$ cat config.mk
export PLATFORM = asap7
export DESIGN_NAME = pll_reset_sequencer
export DESIGN_NICKNAME = d
export VERILOG_FILES = /design/src/rtl/pll_reset_sequencer.sv
export SDC_FILE = /design/constraint.sdc
export NUM_CORES = 1
export LEC_CHECK = 0
export BUFFER_PORTS_ARGS = -buffer_cell BUFx2_ASAP7_75t_R
export CORE_MARGIN = 3
export CORE_UTILIZATION = 25
export CORNER = TC
export DETAILED_ROUTE_END_ITERATION = 7
export GPL_TIMING_DRIVEN = 0
export HOLD_SLACK_MARGIN = 10.0
export SYNTH_ARGS = -nofsm -noshare
export SYNTH_HDL_FRONTEND = slang
export SYNTH_SLANG_ARGS = --single-unit
$ cat constraint.sdc
# times in ps, capacitances in fF
create_clock -name clk -period 470 [get_ports clk]
set_input_delay 94 -clock clk [delete_from_list [all_inputs] [get_ports clk]]
set_output_delay 94 -clock clk [all_outputs]
set_load 2 [all_outputs]
$ cat src/rtl/pll_reset_sequencer.sv
// Lock qualification and reset release sequencer behind the rPLL, plus the pixel clock-enable divider.
// Optional lock-loss counter is enabled by defining PLL_LOCK_LOSS_COUNT_EN.
module pll_reset_sequencer #(
  parameter int STABLE_CYCLES     = 1024,
  parameter int RESET_HOLD_CYCLES = 16,
  parameter int CE_DIV            = 4,
  parameter int LOSS_COUNT_WIDTH  = 8
) (
  input  logic                        clk,
  input  logic                        reset,
  input  logic                        pll_lock,
  output logic                        sys_reset,
  output logic                        running,
  output logic                        pixel_ce,
  output logic [LOSS_COUNT_WIDTH-1:0] lock_loss_count
);

  localparam int STABLE_W = (STABLE_CYCLES > 1) ? $clog2(STABLE_CYCLES) : 1;
  localparam int HOLD_W   = (RESET_HOLD_CYCLES > 1) ? $clog2(RESET_HOLD_CYCLES) : 1;
  localparam int DIV_W    = (CE_DIV > 1) ? $clog2(CE_DIV) : 1;

  localparam logic [STABLE_W-1:0] STABLE_LAST = STABLE_W'(STABLE_CYCLES - 1);
  localparam logic [STABLE_W-1:0] STABLE_ONE  = STABLE_W'(1);
  localparam logic [HOLD_W-1:0]   HOLD_LAST   = HOLD_W'(RESET_HOLD_CYCLES - 1);
  localparam logic [HOLD_W-1:0]   HOLD_ONE    = HOLD_W'(1);
  localparam logic [DIV_W-1:0]    DIV_LAST    = DIV_W'(CE_DIV - 1);
  localparam logic [DIV_W-1:0]    DIV_ONE     = DIV_W'(1);
  localparam logic [LOSS_COUNT_WIDTH-1:0] LOSS_ONE = LOSS_COUNT_WIDTH'(1);

  typedef enum logic [1:0] {
    WAIT_LOCK = 2'd0,
    STABILIZE = 2'd1,
    HOLD      = 2'd2,
    RUN       = 2'd3
  } state_e;

  state_e                      state_q, state_d;
  logic                        sync1_q, sync1_d;
  logic                        sync2_q, sync2_d;
  logic [STABLE_W-1:0]         stable_cnt_q, stable_cnt_d;
  logic [HOLD_W-1:0]           hold_cnt_q, hold_cnt_d;
  logic [DIV_W-1:0]            div_q, div_d;
  logic                        sys_reset_q, sys_reset_d;
  logic                        running_q, running_d;
  logic                        pixel_ce_q, pixel_ce_d;
  logic [LOSS_COUNT_WIDTH-1:0] loss_cnt_q, loss_cnt_d;
  logic                        lock_s;
  logic                        active_q, active_d;

  assign lock_s = sync2_q;

  always_comb begin
    sync1_d      = pll_lock;
    sync2_d      = sync1_q;
    state_d      = state_q;
    stable_cnt_d = stable_cnt_q;
    hold_cnt_d   = hold_cnt_q;

    case (state_q)
      WAIT_LOCK: begin
        stable_cnt_d = '0;
        hold_cnt_d   = '0;
        if (lock_s) begin
          state_d = STABILIZE;
        end else begin
          state_d = WAIT_LOCK;
        end
      end
      STABILIZE: begin
        if (!lock_s) begin
          state_d = WAIT_LOCK;
        end else if (stable_cnt_q == STABLE_LAST) begin
          state_d    = HOLD;
          hold_cnt_d = '0;
        end else begin
          stable_cnt_d = stable_cnt_q + STABLE_ONE;
        end
      end
      HOLD: begin
        if (!lock_s) begin
          state_d = WAIT_LOCK;
        end else if (hold_cnt_q == HOLD_LAST) begin
          state_d = RUN;
        end else begin
          hold_cnt_d = hold_cnt_q + HOLD_ONE;
        end
      end
      RUN: begin
        if (!lock_s) begin
          state_d = WAIT_LOCK;
        end else begin
          state_d = RUN;
        end
      end
      default: begin
        state_d = WAIT_LOCK;
      end
    endcase

    // Outputs are decoded from the next state so they change on the same edge as the state.
    active_q = (state_q == HOLD) || (state_q == RUN);
    active_d = (state_d == HOLD) || (state_d == RUN);
    if (active_q && active_d) begin
      div_d = (div_q == DIV_LAST) ? '0 : (div_q + DIV_ONE);
    end else begin
      div_d = '0;
    end
    pixel_ce_d  = active_d && (div_d == DIV_LAST);
    sys_reset_d = (state_d != RUN);
    running_d   = (state_d == RUN);

`ifdef PLL_LOCK_LOSS_COUNT_EN
    if ((state_q == RUN) && !lock_s && (loss_cnt_q != {LOSS_COUNT_WIDTH{1'b1}})) begin
      loss_cnt_d = loss_cnt_q + LOSS_ONE;
    end else begin
      loss_cnt_d = loss_cnt_q;
    end
`else
    loss_cnt_d = '0;
`endif
  end

  // Single state register for the sequencer, its counters and registered outputs.
  always_ff @(posedge clk) begin
    if (reset) begin
      state_q      <= WAIT_LOCK;
      sync1_q      <= 1'b0;
      sync2_q      <= 1'b0;
      stable_cnt_q <= '0;
      hold_cnt_q   <= '0;
      div_q        <= '0;
      sys_reset_q  <= 1'b1;
      running_q    <= 1'b0;
      pixel_ce_q   <= 1'b0;
      loss_cnt_q   <= '0;
    end else begin
      state_q      <= state_d;
      sync1_q      <= sync1_d;
      sync2_q      <= sync2_d;
      stable_cnt_q <= stable_cnt_d;
      hold_cnt_q   <= hold_cnt_d;
      div_q        <= div_d;
      sys_reset_q  <= sys_reset_d;
      running_q    <= running_d;
      pixel_ce_q   <= pixel_ce_d;
      loss_cnt_q   <= loss_cnt_d;
    end
  end

  assign sys_reset       = sys_reset_q;
  assign running         = running_q;
  assign pixel_ce        = pixel_ce_q;
  assign lock_loss_count = loss_cnt_q;

endmodule
Word-level counts from Yosys, hierarchy flattened
Cells that the tools add are included.
- input bits: 3
- RAM bits: 0
- flip-flop bits (word level): 23
- memories: 0
- word-level logic and storage cells: 53
- output and inout bits: 11
- bits in latches: 0
- ROM bits: 0
- divide/modulo/power cells: 0
- $add $sub $neg: 3
- reductions and logical operators: 9
- bitwise logic cells: 0
- $lt $le $gt $ge: 0
- shift operators: 0
- equality and inequality tests: 15
- multipliers: 0
- muxes and demuxes: 17
- operators with widths (operator ; count):
    two-way mux 10 bit ; 2
    case mux 10 bit (2 select lines) ; 1
    two-way mux 4 bit ; 4
    two-way mux 2 bit ; 7
    == test 2 bit, second input constant ; 6
    != test 2 bit, second input constant ; 6
    case mux 4 bit (3 select lines) ; 1
    adder 10 x 1 -> 10 bit, second input constant ; 1
    == test 10 bit, second input constant ; 1
    case mux 2 bit (4 select lines) ; 1
    AND reduction 5 bit ; 1
    adder 4 x 1 -> 4 bit, second input constant ; 1
    == test 4 bit, second input constant ; 1
    AND reduction 3 bit ; 1
    nonzero test 3 bit ; 1
    adder 2 x 1 -> 2 bit, second input constant ; 1
    == test 2 x 1 -> 1 bit, second input constant ; 1
    logical AND 1 bit ; 2
    logical NOT 2 bit ; 1
    logical OR 1 bit ; 2
    nonzero test 2 bit ; 1
    two-way mux 1 bit ; 1

Depth between registers and ports, before layout
Gate-level depths: netlist of run 1.
- depth in word-level cells: 10
- gate-level depth with buffers: 6
- gate-level depth less buffers: 4

Worst setup path after synthesis of run 1
No wires, ideal clock.
- path kind: reg2reg
- from: register stable_cnt_q[1]
- to: register stable_cnt_q[2]
- cell stages (with the launch flop): 7
- setup slack: 184.7 ps
- data required time: 449.3 ps
- path buffers: 2
- arrival time: 264.6 ps
- cell sequence: DFFHQNx1 BUFx6f OR5x1 OR5x1 BUFx6f OA211x2 AOI211x1
- longest elaborated chain between the ends: 4
- elaborated cells on any way between the ends: 7
- classes of those cells: 1 x add/sub; 2 x eq/ne; 3 x mux; 1 x reduce/logical
- ends and longest elaborated chain (what ; line ; RTL):
    start: declaration ; 40 ; logic [STABLE_W-1:0] stable_cnt_q, stable_cnt_d;
    start signal: assignment ; 140 ; stable_cnt_q <= stable_cnt_d;
    adder 10 x 1 -> 10 bit ; 76 ; stable_cnt_d = stable_cnt_q + STABLE_ONE;
    two-way mux 10 bit ; 72 ; end else if (stable_cnt_q == STABLE_LAST) begin
    two-way mux 10 bit ; 70 ; if (!lock_s) begin
    case mux 10 bit (2 select lines) ; 59 ; case (state_q)
Parallel ways exist; a longest one is shown, timed or not. The select of a mux whose other input is x is not followed.
A chain may end at the register's enable or synchronous reset.

Final worst setup path of run 1
Same ends and word-level chain as after synthesis.

==> results of run 1 <==
==> sequential cells by signal (all words and copies together), names as in the netlist <==
| name | count |
|---|---|
| state_q | 2 |
| pixel_ce | 1 |
| div_q | 2 |
| stable_cnt_q | 10 |
| sync1_q | 1 |
| lock_s | 1 |
| hold_cnt_q | 4 |
| sys_reset | 1 |
| running | 1 |
==> final cells by class <==
type / instances / area [sq um] / share of cell area [%]
timing repair buffer: 5 / 0.365 / 1.76
clock buffer: 4 / 0.292 / 1.41
sequential: 23 / 6.71 / 32.4
inverter: 19 / 0.831 / 4.02
multi-input combinational: 81 / 9.08 / 43.9
tie: 8 / 0.350 / 1.69
tap: 60 / 1.75 / 8.46
buffer: 16 / 1.31 / 6.34
==> worst max path at each step <==
stage	start	end	depth (start not counted)
floorplan	stable_cnt_q[1]	stable_cnt_q[2]	6
global placement	stable_cnt_q[1]	stable_cnt_q[2]	6
detailed placement	stable_cnt_q[1]	stable_cnt_q[2]	6
CTS	stable_cnt_q[1]	stable_cnt_q[2]	6
global route	stable_cnt_q[1]	stable_cnt_q[2]	6
finish	stable_cnt_q[1]	stable_cnt_q[2]	6
==> synthesized netlist by cell type (all sizes together) <==
cell / count
AND5: 3
NAND3: 2
NOR3: 2
AND3: 7
AND4: 4
AND2: 4
OAI21: 2
OA221: 1
DFFHQN: 23
NAND2: 3
OA211: 4
AO221: 2
OAI22: 1
OR5: 3
AO32: 1
BUF: 16
OR2: 5
XNOR2: 1
OR3: 5
AO33: 1
AOI221: 2
INV: 19
AOI22: 1
AO21: 3
TIELO: 1
OA31: 1
NOR2: 11
OA21: 5
AOI211: 3
OR4: 4
==> metrics by stage <==
stage / utilization [%] / instances / cell area (sq um) / power (mW)
after floorplan: - / 147 / 18.3 / 0.0662
after global placement: 29.9 / 212 / 20.4 / 0.0672
after detailed placement: 29.9 / 212 / 20.4 / 0.0672
after CTS: 30.3 / 216 / 20.7 / 0.0913
after global routing: 30.3 / 216 / 20.7 / 0.0936
final: 30.3 / 216 / 20.7 / 0.0909
==> per-layer routing <==
layer | track usage, % | wire [microns]
M2 | 4.42 | 139
M4 | 1.03 | 25
M6 | 0 | 0
M3 | 2.99 | 140
M7 | 0 | 0
M5 | 0.531 | 8
==> logic make-up (layout without fill, tap and decap cells) <==
family                 Yosys count  count (layout)  synth area share, %
buffers and inverters           35              44                 11.9
flip-flops                      23              23                 37.3
XOR/XNOR                         1               1                0.892
AO/OA/AOI/OAI                   27              27                 20.6
AND/OR/NAND/NOR                 53              53                 29.0
other                            1               8                0.243
==> placed cells by master, fill, tap and decap left out <==
master    netlist  final
BUFx2          14     23
DFFHQNx1       23     23
INVx1          19     19
NOR2x1         11     11
TIELOx1         1      8
AND3x1          7      7
OA21x2          5      5
OR2x2           5      5
OR3x1           5      5
OR4x1           4      4
AND2x2          4      4
AND4x1          4      4
OA211x2         4      4
AO21x1          3      3
OR5x1           3      3
NAND2x1         3      3
AND5x1          3      3
AOI211x1        3      3
BUFx6f          2      2
NOR3x1          2      2
OAI21x1         2      2
NAND3x1         2      2
AO221x1         2      2
AOI221x1        2      2
OA221x2         1      1
OA31x2          1      1
AO33x2          1      1
XNOR2x2         1      1
AO32x1          1      1
OAI22x1         1      1
AOI22x1         1      1
==> worst max-delay path, delay by kind of cell, from the launching register on <==
family / cells / cell delay, ps
and+or+nand+nor: 2 / 120
DFF: 1 / 60
AOI/OAI and AO/OA: 2 / 57
buffers and inverters: 2 / 49
==> power by group through the flow <==
stage | Sequential, mW | Clock (mW) | Combinational, mW
finish | 0.0577 | 0.0263 | 0.00690
floorplan | 0.0604 | 0 | 0.00583
global placement | 0.0604 | 0 | 0.00682
CTS | 0.0577 | 0.0268 | 0.00682
global route | 0.0577 | 0.0285 | 0.00736
detailed placement | 0.0604 | 0 | 0.00682
==> summary.md, run 1 <==
| Metric | Value |
|---|---|
| Outcome | `complete, no violations` |
| Number of global-route vias before repair | `~1000` |
| TritonCTS Buffers | `3` |
| Combinational power share | `7.6%` |
| Crit-path cells | `BUFx6f -> OR5x1 -> OR5x1 -> BUFx6f -> OA211x2 -> AOI211x1` |
| Final Max Tran Viols | `0` |
| Critical path launch point type | `flop` |
| P&R area growth vs syn | `15.1%` |
| Initial Utilization | `a little over a quarter` |
| Area share of the largest cell type after synthesis | `a little under two fifths` |
| Pwr per Cell Area | `4390 nW/um^2` |
| Diodes inserted | `0` |
| Setup TNS | `0 ps` |
| RSZ-0062 raised after global routing | `no` |
| Internal power | `0.0688 mW` |
| R2R Setup Slk | `170 ps` |
| Setup crit end kind | `flop` |
| Distinct cells, synth | `31` |
| Num ports | `14` |
| Slowest stage delay, CP | `between 60 and 70 ps` |
| DP HPWL | `approximately 240 microns` |
| Worst path required time | `508 ps` |
| Vias | `between 1000 and 1500` |
| Clock Power Share | `28.9%` |
| Die Width | `~14 microns` |
| Reg-to-Reg End | `stable_cnt_q[2]` |
| FF-to-FF Start | `stable_cnt_q[1]` |
| Routed Antenna Nets | `0` |
| CP Class | `flop to flop` |
| Yosys top cell by area | `DFFHQNx1` |
| Max IR drop VDD | `0.00113 V` |
| Seq pwr share | `63.5%` |
| Top post-synthesis cells by area | `DFFHQNx1, BUFx2, NOR2x1` |
| Post-CTS Setup Inserts | `0` |
| Worst Hold End | `lock_s` |
| Worst reg2reg path depth | `6` |
| First-pass GRT wire length | `503 microns` |
| Max_cap viols | `0` |
| Die Span Y | `roughly 14 microns` |
| Fin nets | `between 150 and 200` |
| CTS root buf | `BUFx2` |
| DRC | `0` |
| Largest net degree at the start of global routing | `13` |
| Fin worst setup slack | `170 ps` |
| Synthesized flop and latch total | `23` |
| DP Worst Slack | `175 ps` |
| Yosys warns | `1` |
| Final Cycle Share | `between 60% and 70%` |
| Post-synthesis cell count | `140` |
| Fin. Hold Viols | `0` |
| Leak | `~17 nW` |
| Sequential cell area fraction in the yosys report | `between 30% and 40%` |
| Worst-Margin Slew | `66.3 ps` |
| Slowest CP cell | `OR5x1` |
| Vias per std cell | `between 5 and 6` |
| Highest net fanout along the worst path | `9` |
| DR pass1 iterations | `2` |
| Endpoints failing setup | `0` |
| HP Start | `sync1_q` |
| Rel. slew slack | `79.3%` |
| Fraction of layout cells with a size suffix above 1 | `30.1%` |
| Post-CTS Resized | `0` |
| WL/cell | `1.45 microns` |
| Mean Syn Cell Area | `about 0.13 sq um` |
| Sw Ratio | `24.2%` |
| Final wirelength | `314 microns` |
| P_sw | `0.0220 mW` |
| Num Clock Sinks | `23` |
| Hold buffer count at cts | `0` |
| Minimum clock period | `approximately 300 ps` |
| Number of cell rows | `30` |
| Worst skew pair latency | `49 ps` |
| Core area | `around 68 sq um` |
| GPL Wtd Cong | `0.499` |
| Initial DRC count | `33` |
| GRT overflow | `0` |
| Gr usage total | `1.83%` |
| Port bufs | `5` |
| Clock Skews | `4.90 ps` |
| Die area | `210 sq um` |
| Hold path depth | `1` |
| Clk buf depth | `2` |
| Syn Std Cell Area | `18.0 sq um` |
| H-tree Lvls | `1` |
| Clock transition at path regs | `roughly 40 ps` |
| Critical Path AT | `339 ps` |
| Number of fill cells in the layout | `336` |
| Hold_ws | `48.2 ps` |
| Peak Freq | `3330 MHz` |
| Worst hold path class | `flop to flop` |
| CTS tree | `built` |
(Power assumes the default switching activity.)
==> run 2: changes to the inputs <==
--- a/config.mk
+++ b/config.mk
@@ -5,6 +5,7 @@
 export SDC_FILE = /design/constraint.sdc
 export NUM_CORES = 1
 export LEC_CHECK = 0
+export ABC_AREA = 1
 export BUFFER_PORTS_ARGS = -buffer_cell BUFx2_ASAP7_75t_R
 export CORE_MARGIN = 3
 export CORE_UTILIZATION = 25
==> constraint.sdc (replaced) <==
# times in ps, capacitances in fF
create_clock -name clk -period 244 [get_ports clk]
set_input_delay 48.8 -clock clk [delete_from_list [all_inputs] [get_ports clk]]
set_output_delay 48.8 -clock clk [all_outputs]
set_load 2 [all_outputs]
==> summary.md, run 2 <==
| Metric | Value |
|---|---|
| Fin. Hold Viols | `0 (unchanged)` |
| Slowest stage delay, CP | `70 ps (+5 ps)` |
| Worst path required time | `283 ps (-225 ps)` |
| Num Clock Sinks | `23 (unchanged)` |
| Worst skew pair latency | `51 ps (+2 ps)` |
| Number of global-route vias before repair | `1136 (+9.4%)` |
| Max_cap viols | `0 (unchanged)` |
| H-tree Lvls | `1 (unchanged)` |
| Core area | `76.5 sq um (+12%)` |
| Fin worst setup slack | `13.0 ps (-157 ps)` |
| Area share of the largest cell type after synthesis | `33.9% (-3.4 points)` |
| CTS root buf | `BUFx2` |
| Crit. Startpoint | `stable_cnt_q[2]` |
| Pwr per Cell Area | `8890 nW/um^2 (+100%)` |
| Slowest CP cell | `DFFHQNx1` |
| DP Worst Slack | `-17.3 ps (-192 ps)` |
| Syn Std Cell Area | `19.8 sq um (+10%)` |
| Storage element area | `6.72 sq um (+0.22%)` |
| Commonest cells in the netlist | `INVx1, NOR2x1, DFFHQNx1, AOI21x1, NAND2x1` |
| RSZ-0062 raised after global routing | `no` |
| Die Width | `14.9 microns (+2.9%)` |
| Rel. slew slack | `77.8% (-1.5 points)` |
| Clock transition at path regs | `44 ps (+4 ps)` |
| Multi-input logic area | `11.0 sq um (+22%)` |
| GPL Wtd Cong | `0.525 (+5.2%)` |
| Commonest cells after routing, fill and taps aside | `INVx1, NOR2x1, DFFHQNx1` |
| Top post-synthesis cells by area | `DFFHQNx1, NOR2x1, AOI21x1` |
| Num ports | `14 (unchanged)` |
| Mean Syn Cell Area | `0.118 sq um (-8.2%)` |
| Cell Area, Placed | `22.4 sq um (+9.8%)` |
| Gr usage total | `1.74% (-0.092 points)` |
| Number of fill cells in the layout | `348 (+3.6%)` |
| Crit-path cells | `NOR2x1 -> NAND2x2 -> NOR2x2 -> NAND2x1 -> OAI21x1 -> BUFx6f -> NAND2x1 -> AOI21x1` |
| P&R area growth vs syn | `23.6%` |
| Clock Skews | `5.55 ps (+0.650 ps)` |
| Fin nets | `202 (+26%)` |
| Final core utilization | `32.0% (+1.7 points)` |
| HP Start | `reset` |
| Cell mode on critical path | `NAND2x1` |
| WL/cell | `1.18 microns (-19%)` |
| Setup TNS | `0 ps (unchanged)` |
| Leak | `23.2 nW (+34%)` |
| Synth Flop Type | `DFFHQNx1` |
| Number of cell rows | `32 (+6.7%)` |
| Clk buf depth | `2 (unchanged)` |
| CTS tree | `built` |
| Final wirelength | `309 microns (-1.6%)` |
| Yosys top cell by area | `DFFHQNx1` |
| Yosys warns | `1 (unchanged)` |
| Top reg by flops | `stable_cnt_q` |
| Outcome | `complete, no violations` |
| Post-synthesis cell count | `168 (+20%)` |
| Initial DRC count | `4 (-88%)` |
| Synthesized flop and latch total | `23 (unchanged)` |
| Peak Freq | `4330 MHz (+30%)` |
| DP HPWL | `242 microns (+0.54%)` |
| Number of flip-flops under the largest register name | `10 (unchanged)` |
| Vias | `1264 (+3.4%)` |
| Die area | `222 sq um (+5.9%)` |
| Layout Cells excl Fill | `262 (+21%)` |
| Final Cycle Share | `94.7% (+31 points)` |
| Endpoints failing setup | `0 (unchanged)` |
| DR pass1 iterations | `2 (unchanged)` |
| GRT overflow | `0 (unchanged)` |
| WL M3 | `137 microns (-2.1%)` |
| Hold_ws | `26.0 ps (-22.2 ps)` |
| Critical path launch point type | `flop` |
| Port bufs | `5 (unchanged)` |
| Die Span Y | `14.9 microns (+2.9%)` |
| Largest net degree at the start of global routing | `15 (+2)` |
| Routed Antenna Nets | `0 (unchanged)` |
| Finished layout cell area | `24.5 sq um (+18%)` |
| Initial Utilization | `25.9% (-0.47 points)` |
| First-pass GRT wire length | `513 microns (+2.0%)` |
| M2 wire length | `139 microns (unchanged)` |
| FF-to-FF Start | `stable_cnt_q[2]` |
| Fraction of layout cells with a size suffix above 1 | `30.8% (+0.68 points)` |
| Worst-Margin Slew | `71.1 ps (+4.78 ps)` |
| Largest registers | `stable_cnt_q (10), hold_cnt_q (4)` |
| Final Max Tran Viols | `0 (unchanged)` |
| Distinct cells, synth | `24 (-23%)` |
| Placed instance count | `244 (+15%)` |
| M4 WL | `22 microns (-12%)` |
| Minimum clock period | `231 ps (-69.4 ps)` |
| Diodes inserted | `0 (unchanged)` |
| Sequential cell area fraction in the yosys report | `33.9% (-3.4 points)` |
| Critical Path AT | `270 ps (-69 ps)` |
| TritonCTS Buffers | `3 (unchanged)` |
| Worst hold path class | `input pin to flop` |
| PnR Total Power | `0.217 mW (+140%)` |
| Share of flip-flops with an asynchronous set or reset | `0% (unchanged)` |
| Max IR drop VDD | `0.00188 V (+66%)` |
| CP Class | `flop to flop` |
| DRC | `0 (unchanged)` |
| Setup crit end kind | `flop` |
| Highest net fanout along the worst path | `5 (-4)` |
| Vias per std cell | `4.82 (-15%)` |
-- run 2: cell count changes in the layout (fill, tap and decap cells not counted), sizes merged, moves of 4 or more --
cell / change
INV: +9
NOR2: +17
OR3: -4
AOI21: +17
AND4: -4
OA211: -4
OR2: -4
BUF: +8
OAI21: +9
AND2: +5
OR4: -4
NAND2: +15
-- run 2: power by group --
group	leakage, nW	internal [mW]	total, mW	switching [mW]
Clock	0.921	0.0533	0.0904	0.0371
Combinational	17.2	0.00583	0.0156	0.00976
Sequential	5.09	0.111	0.112	0.000536
Total	23.2	0.170	0.217	0.0474
-- run 2: final cells by class --
| type | instances | area share (%) |
|---|---|---|
| clock buffers | 4 | 2.68 |
| plain buffers | 10 | 3.28 |
| tie cells | 8 | 1.43 |
| repair buffers | 19 | 6.91 |
| inverters | 28 | 5.48 |
| well taps | 64 | 7.63 |
| multi-input cells | 106 | 45.1 |
| flip-flops and latches | 23 | 27.5 |
-- run 2: per-layer routing --
| layer | vias up | global-route usage, % | part of all wire, % |
|---|---|---|---|
| M7 | - | 0 | 0 |
| M3 | 29 | 3.04 | 44 |
| M2 | 665 | 3.98 | 45 |
| M1 | 563 | - | - |
| M4 | 7 | 0.664 | 7.1 |
| M6 | 0 | 0 | 0 |
| M5 | 0 | 0.799 | 2.9 |
-- run 2: final timing paths --
path	end	slack, ps	cells after the start
max reg2reg	stable_cnt_q[4]	13	8
min	div_q[1]	26	3
min reg2reg	lock_s	48	1
max	stable_cnt_q[4]	13	8
-- run 2: what timing repair did --
action                                 CTS  global route
setup endpoints to repair               10            13
resized for setup                        0             4
hold buffers                             1             0
pin swaps                                1             4
endpoints found under the hold margin    1             0
setup buffers                            4             9
-- run 2: logic make-up after synthesis --
group	synth area share, %
compound gates	20.3
xor+xnor	3.24
buf+inv	10.5
flops	33.9
other cells	0.221
simple gates	32.0
-- run 2: worst max-delay path, delay by kind of cell, from the launching register on --
family / cells / cell delay (ps)
simple gates: 5 / 90
flops: 1 / 70
compound gates: 2 / 33
buf+inv: 1 / 25
==> run 3: changes to the inputs <==
--- a/config.mk
+++ b/config.mk
@@ -7,12 +7,15 @@
 export LEC_CHECK = 0
 export ABC_AREA = 1
 export BUFFER_PORTS_ARGS = -buffer_cell BUFx2_ASAP7_75t_R
+export CELL_PAD_IN_SITES_DETAIL_PLACEMENT = 1
+export CELL_PAD_IN_SITES_GLOBAL_PLACEMENT = 1
 export CORE_MARGIN = 3
 export CORE_UTILIZATION = 25
 export CORNER = TC
 export DETAILED_ROUTE_END_ITERATION = 7
 export GPL_TIMING_DRIVEN = 0
 export HOLD_SLACK_MARGIN = 10.0
+export PLACE_DENSITY_LB_ADDON = 0.1
 export SYNTH_ARGS = -nofsm -noshare
 export SYNTH_HDL_FRONTEND = slang
 export SYNTH_SLANG_ARGS = --single-unit
==> summary.md, run 3 (same netlist as run 2, synthesis figures left out) <==
| Metric | Value |
|---|---|
| Largest registers | `stable_cnt_q (10), hold_cnt_q (4)` |
| Critical path launch point type | `flop` |
| Fraction of layout cells with a size suffix above 1 | `31.2% (+0.35 points)` |
| Vias | `1266 (+0.16%)` |
| PnR Total Power | `0.193 mW (-11%)` |
| DR pass1 iterations | `2 (unchanged)` |
| Num ports | `14 (unchanged)` |
| Fin. Hold Viols | `0 (unchanged)` |
| Sw Ratio | `23.9% (+2.1 points)` |
| Setup crit end kind | `flop` |
| Die Span Y | `14.9 microns (unchanged)` |
| P&R area growth vs syn | `22.8%` |
| Clk buf depth | `2 (unchanged)` |
| Routed Antenna Nets | `0 (unchanged)` |
| Top reg by flops | `stable_cnt_q` |
| Core area | `76.5 sq um (unchanged)` |
| Clock transition at path regs | `41 ps (-3 ps)` |
| Worst skew pair latency | `50 ps (-2 ps)` |
| Gr usage total | `2.14% (+0.40 points)` |
| Hold_ws | `28.0 ps (+1.92 ps)` |
| GRT overflow | `0 (unchanged)` |
| Number of fill cells in the layout | `477 (+37%)` |
| Max_cap viols | `0 (unchanged)` |
| Clock Power Share | `33.9% (-7.7 points)` |
| WL/cell | `1.44 microns (+23%)` |
| Highest net fanout along the worst path | `4 (-1)` |
| H-tree Lvls | `1 (unchanged)` |
| Worst-Margin Slew | `68.1 ps (-3.01 ps)` |
| Combinational power share | `8.2% (+1.0 points)` |
| Critical Path AT | `276 ps (+5 ps)` |
| TritonCTS Buffers | `3 (unchanged)` |
| Worst path required time | `283 ps (about the same)` |
| Initial DRC count | `5 (+1)` |
| Placed instance count | `244 (unchanged)` |
| DP HPWL | `299 microns (+24%)` |
| Fin nets | `203 (+0.50%)` |
| Peak Freq | `4230 MHz (-2.3%)` |
| Worst hold path class | `input pin to flop` |
| Num Clock Sinks | `23 (unchanged)` |
| Rel. slew slack | `78.7% (+0.94 points)` |
| Cell Area, Placed | `22.4 sq um (unchanged)` |
| Outcome | `complete, no violations` |
| Largest net degree at the start of global routing | `14 (-1)` |
| CTS tree | `built` |
| Max IR drop VDD | `0.00310 V (+65%)` |
| Final wirelength | `380 microns (+23%)` |
| Layout Cells excl Fill | `263 (+0.38%)` |
| Number of cell rows | `32 (unchanged)` |
| Final core utilization | `31.8% (-0.19 points)` |
| Final Cycle Share | `96.9% (+2.2 points)` |
| P_sw | `0.0460 mW (-3.0%)` |
| RSZ-0062 raised after global routing | `yes` |
| Pwr per Cell Area | `7930 nW/um^2 (-11%)` |
| DRC | `0 (unchanged)` |
| Endpoints failing setup | `0 (unchanged)` |
| Minimum clock period | `236 ps (+5.47 ps)` |
| R2R Setup Slk | `8 ps (-5 ps)` |
| Number of flip-flops under the largest register name | `10 (unchanged)` |
| GPL Wtd Cong | `0.510 (-2.9%)` |
| CTS root buf | `BUFx2` |
| CP Class | `flop to flop` |
| Clock Skews | `4.10 ps (-1.45 ps)` |
| Die Width | `14.9 microns (unchanged)` |
| First-pass GRT wire length | `627 microns (+22%)` |
| Seq pwr share | `57.9% (+6.6 points)` |
| Die area | `222 sq um (unchanged)` |
| Port bufs | `5 (unchanged)` |
| Final Max Tran Viols | `0 (unchanged)` |
| Number of global-route vias before repair | `1292 (+14%)` |
| Leak | `23.0 nW (-0.90%)` |
| Commonest cells after routing, fill and taps aside | `INVx1, NOR2x1, DFFHQNx1` |
| Vias per std cell | `4.81 (-0.22%)` |
| Finished layout cell area | `24.3 sq um (-0.60%)` |
| Initial Utilization | `25.9% (unchanged)` |
| Internal power | `0.147 mW (-14%)` |
| Diodes inserted | `0 (unchanged)` |
==> run 3: cell count changes in the layout (fill, tap and decap cells not counted), sizes merged <==
cell	before	now
BUF	33	34
==> run 3: final timing paths <==
path,startpoint,endpoint,cells after the start
worst min-delay path,pll_lock,sync1_q,3
worst min register to register,stable_cnt_q[9],stable_cnt_q[9],1
worst max-delay path,stable_cnt_q[3],hold_cnt_q[0],7
worst max register to register,stable_cnt_q[3],hold_cnt_q[0],7
==> run 3: area by class of cell <==
cell class | instances | area [sq um] | share of cell area [%]
plain buffers | 10 | 0.802 | 3.30
clock buffers | 4 | 0.423 | 1.74
inverters | 28 | 1.34 | 5.52
multi-input cells | 106 | 11.0 | 45.4
flip-flops and latches | 23 | 6.72 | 27.6
well taps | 64 | 1.87 | 7.67
tie cells | 8 | 0.350 | 1.44
repair buffers | 20 | 1.78 | 7.31
==> run 3: through the flow <==
| step | worst slack, ps | TNS [ps] |
|---|---|---|
| 5_1_grt | -4.18 | -15.1 |
| 3_3_place_gp | -19.2 | -172 |
| 6_report | 7.54 | 0 |
| 2_1_floorplan | 2.33 | 0 |
| 4_1_cts | 0.152 | 0 |
| 3_5_place_dp | -24.7 | -224 |
==> run 3: metal layers <==
metal | vias up | wire (microns) | track usage (%)
M1 | 565 | - | -
M2 | 674 | 162 | 4.34
M3 | 19 | 185 | 4.28
M4 | 8 | 25 | 1.31
M5 | 0 | 7 | 0.408
M6 | 0 | 0 | 0
M7 | - | 0 | 0
==> run 3: power by group through the flow <==
stage               logic, mW  registers (mW)  clock network, mW
floorplan              0.0122           0.117                  0
global placement       0.0140           0.117                  0
detailed placement     0.0141           0.117                  0
CTS                    0.0157           0.112             0.0684
global route           0.0171           0.112             0.0718
finish                 0.0158           0.112             0.0654
==> run 3: timing repair <==
item	CTS	global route
pin swaps	2	5
endpoints found under the hold margin	1	0
gates resized for setup	1	3
hold buffers	1	0
endpoints found under the setup margin	13	13
setup buffers	6	9
==> run 3: worst max-delay path: stages, from the launching register on <==
cell,delay [ps]
DFFHQNx1,72
NOR2x1,28
BUFx3,24
AND2x2,19
NAND2x1,19
OAI21x1,26
AND3x1,26
NOR2x1,10
